`config.mk`:
```
export PLATFORM = ihp-sg13g2
export DESIGN_NAME = register_file
export DESIGN_NICKNAME = d
export VERILOG_FILES = /design/src/rtl/register_file.sv
export SDC_FILE = /design/constraint.sdc
export NUM_CORES = 2
export LEC_CHECK = 0
export ABC_AREA = 1
export BUFFER_PORTS_ARGS = -buffer_cell sg13g2_buf_2
export CORE_MARGIN = 17
export CORE_UTILIZATION = 35
export DETAILED_ROUTE_END_ITERATION = 10
export GPL_TIMING_DRIVEN = 1
export HOLD_SLACK_MARGIN = 0.06
export PLACE_DENSITY_LB_ADDON = 0.08
export SKIP_LAST_GASP = 1
export SLEW_MARGIN = 40
export SYNTH_ARGS = -nofsm -noshare
export SYNTH_HDL_FRONTEND = slang
export SYNTH_SLANG_ARGS = --single-unit
```
`constraint.sdc`:
```
create_clock -name clock -period 4.4 [get_ports clock]
set_input_delay 1.1 -clock clock [delete_from_list [all_inputs] [get_ports clock]]
set_output_delay 1.1 -clock clock [all_outputs]
set_load 0.01 [all_outputs]
```
`src/rtl/register_file.sv`:
```
// 32 x 32 MIPS general-purpose register file: two combinational read ports,
// one synchronous write port, register 0 hard-wired to zero.

module register_file_entry #(
    parameter int DATA_WIDTH = 32
) (
    input  logic                  clock,
    input  logic                  reset_n,
    input  logic                  we_i,
    input  logic [DATA_WIDTH-1:0] d_i,
    output logic [DATA_WIDTH-1:0] q_o
);
    logic [DATA_WIDTH-1:0] data_q;
    logic [DATA_WIDTH-1:0] data_d;

    always_comb begin
        data_d = data_q;
        if (we_i) data_d = d_i;
    end

    // Async clear wins over any write presented while reset_n is low.
    always_ff @(posedge clock or negedge reset_n) begin
        if (!reset_n) data_q <= '0;
        else          data_q <= data_d;
    end

    assign q_o = data_q;
endmodule

module register_file #(
    parameter int DATA_WIDTH = 32,
    parameter int ADDR_WIDTH = 5
) (
    input  logic                  clock,
    input  logic                  reset_n,
    input  logic [ADDR_WIDTH-1:0] ReadReg1,
    input  logic [ADDR_WIDTH-1:0] ReadReg2,
    input  logic [ADDR_WIDTH-1:0] WriteReg,
    input  logic [DATA_WIDTH-1:0] WriteData,
    input  logic                  RegWrite,
    output logic [DATA_WIDTH-1:0] ReadData1,
    output logic [DATA_WIDTH-1:0] ReadData2
);
    localparam int DEPTH = 2 ** ADDR_WIDTH;

    logic [DEPTH-1:0][DATA_WIDTH-1:0] regs;
    logic [DEPTH-1:0]                 we;

    // Entry 0 has no storage; its decode line is left unused-free by tying it low.
    assign regs[0] = '0;
    assign we[0]   = 1'b0;

    for (genvar i = 1; i < DEPTH; i++) begin : g_entry
        assign we[i] = RegWrite && (WriteReg == ADDR_WIDTH'(i));

        register_file_entry #(
            .DATA_WIDTH(DATA_WIDTH)
        ) u_entry (
            .clock  (clock),
            .reset_n(reset_n),
            .we_i   (we[i]),
            .d_i    (WriteData),
            .q_o    (regs[i])
        );
    end

    // No write bypass: reads see the stored value, old before the edge, new after.
    assign ReadData1 = regs[ReadReg1];
    assign ReadData2 = regs[ReadReg2];
endmodule

```
==> results.md <==
- Synth top area share: 0.438
- Final cell count without fillers: around 9,000
- Commonest cells in the netlist: nand2_1, o21ai_1, dfrbpq_1
- Hold Path Class: reg2reg
- Hold Buf Count CTS: 0
- Hold WS: 0.287 ns
- Post-CTS setup buffer count: 0
- Largest net degree at the start of global routing: 17
- Initial antenna violation count: 3
- Fin. max-slew vios: 0
- Max FFs per register: 992
- Vias: 58,400
- Critical setup path kind: in2out
- H-tree levels: 5
- Site Rows: about 150
- Drt first pass iters: 5
- Period utilization: 0.937
- Synth area leader: dfrbpq_1
- Crit path arrival time: 3.02 ns
- Initial drt markers: 3,751
- Max-fanout violation count: 1
- Register area: 48,600 um^2
- Slew headroom: 0.560
- I/O pin cnt: between 100 and 150
- Syn_area_per_cell: 13.9 um^2
- First-pass GRT wire length: 503,000 um
- Failing checks: max-fanout violations
- Initial Utilization: 0.353
- CP max stage delay: between 0.3 and 0.4 ns
- Placed cells: 8,668
- Yosys reg bits: 992
- PortBufs: 113
- WL/cell: slightly above 40 um
- Tapcells: 0
- Delay-heaviest family, CP: buffers and inverters
- Ratio of cells with drive above 1 in the final layout: 0.0643
- Actual slew at the worst max-slew pin: 1.10 ns
- Worst Setup End Kind: primary output
- Grt total ovfl: 0
- GP Congestion: 0.467
- Tot GR Track Use: 0.127
- RSZ-0062 raised after global routing: no
- Dpl hpwl: 278,000 um
- Clk_skew: 0 ns
- Sequential area share after synthesis: 0.438
- Yosys warns: 1
- DRC violations left: 0
- Fin util: 0.376
- Distinct cell type count after synthesis: 26
- CP max stage cell: nor2_1
- Clk sinks: 992
- Max IR drop VDD: 0.0201 V
- Routed Antenna Nets: 0
- Top FF cell, synth: dfrbpq_1
- Multi-input gate area: 47,600 um^2
- CTS Buffer Depth: 4
- Cell Chain, Critical Path: buf_2 -> buf_4 -> buf_1 -> buf_1 -> nand2_1 -> nand3_1 -> nand3_1 -> o21ai_1 -> nor2_1 -> nor2_1 -> buf_2
- Cells after synthesis: 7,974
- Post-CTS resize count: 0
- Final Hold Fails: 0
- Critical Path Fanout Max: 8
- CP Launch Type: input port
- Max Cap Viol: 0
- Die width: 597 um
- Core Area: 315,000 um^2
- # diodes: 0
- DRT Wirelength: 359,000 um
- Dominant cells by area after synthesis: dfrbpq_1, nand2_1, o21ai_1
- Sum Neg Setup Slack: 0 ns
- Achievable Freq: 243 MHz
- Cell area after synthesis: 111,000 um^2
- Root Driver: buf_16
- Worst-path clk slew: 0.03 ns
- Static leakage: 12,800 nW
- Reg-to-reg setup timing slack: 3.90 ns
- Syn-to-layout area delta: 6.73%
- Vias per cell: 6.61
- Net Count, Synth: about 8,000
- Clock Latency Late Sink: approximately 0.43 ns
- Fill count: 20,700
- WP data required: 3.30 ns
- Die area: about 360,000 um^2
- DIE HEIGHT: 597 um
- Min cycle time layout: 4.12 ns
- Final setup viols: 0
- P per Cell Area: around 230 nW/um^2
- Number of global-route vias before repair: 58,200
- Most numerous cell in the Yosys netlist: nand2_1
- CTS buffer count: 173
- Status: finished with violations
- CTS tree: done
- Fin nets: 8,893
- Buf+Inv Stages, Crit Path: 5
-- layer usage --
layer	share of wire	wire length (um)	up-vias	track usage
Metal2	0.47	169000	28400	0.280
Metal5	0.0014	518	-	0.000312
Metal4	0.033	12000	31	0.00146
Metal3	0.49	178000	1552	0.230
Metal1	-	-	28500	-
-- layout by cell type, fill, tap and decap left out, drive strengths merged --
master,Yosys,final
nor2b,31,31
nand3b,3,3
nor2,346,346
nand2b,156,156
mux2,5,5
nor3,99,99
dfrbpq,992,992
inv,495,495
nand2,2448,2448
a22oi,21,21
nand3,527,527
o21ai,1516,1516
a21oi,609,609
buf,726,1597
-- report_power, final --
part           internal [mW]  total [mW]  switching [mW]
registers               14.4        15.2           0.805
clock network           5.86        8.98            3.11
logic                   1.22        3.35            2.13
total                   21.5        27.5            6.04
-- path summary, 6_finish.rpt --
kind / startpoint / endpoint / cells past startpoint
min in group asynchronous: reset_n / g_entry[25].u_entry.q_o[25] / 2
max: ReadReg1[2] / ReadData1[19] / 11
max reg2reg: g_entry[24].u_entry.q_o[21] / g_entry[24].u_entry.q_o[21] / 2
max in group asynchronous: reset_n / g_entry[9].u_entry.q_o[23] / 6
min: g_entry[14].u_entry.q_o[4] / g_entry[14].u_entry.q_o[4] / 2
min reg2reg: g_entry[14].u_entry.q_o[4] / g_entry[14].u_entry.q_o[4] / 2
-- worst reg2reg max path: stages, from the launching register on --
cell      delay (ns)
dfrbpq_1        0.22
nand2_1         0.08
o21ai_1         0.04
-- per-stage QoR --
stage	cell area [um^2]	setup slack [ns]	total power, mW
after floorplan	111000	1.41	17.4
after global placement	110000	0.239	18.6
after detailed placement	110000	0.223	18.6
after CTS	118000	0.217	27.5
after global routing	118000	0.0860	28.5
final	118000	0.279	27.5
-- cells by family after synthesis --
logic type             Yosys count  share of synthesized area
AOI/OAI and AO/OA             2146                      0.178
and+or+nand+nor               3610                      0.251
DFF                            992                      0.438
buffers and inverters         1221                      0.133
muxes                            5                   0.000818
-- cell type report --
class | instances | share of cell area
sequential | 992 | 0.410
multi-input combinational | 5761 | 0.402
timing repair buffer | 1420 | 0.0963
clock buffer | 177 | 0.0678
inverter | 495 | 0.0234
Note: power is estimated with default switching activity, not from simulation.
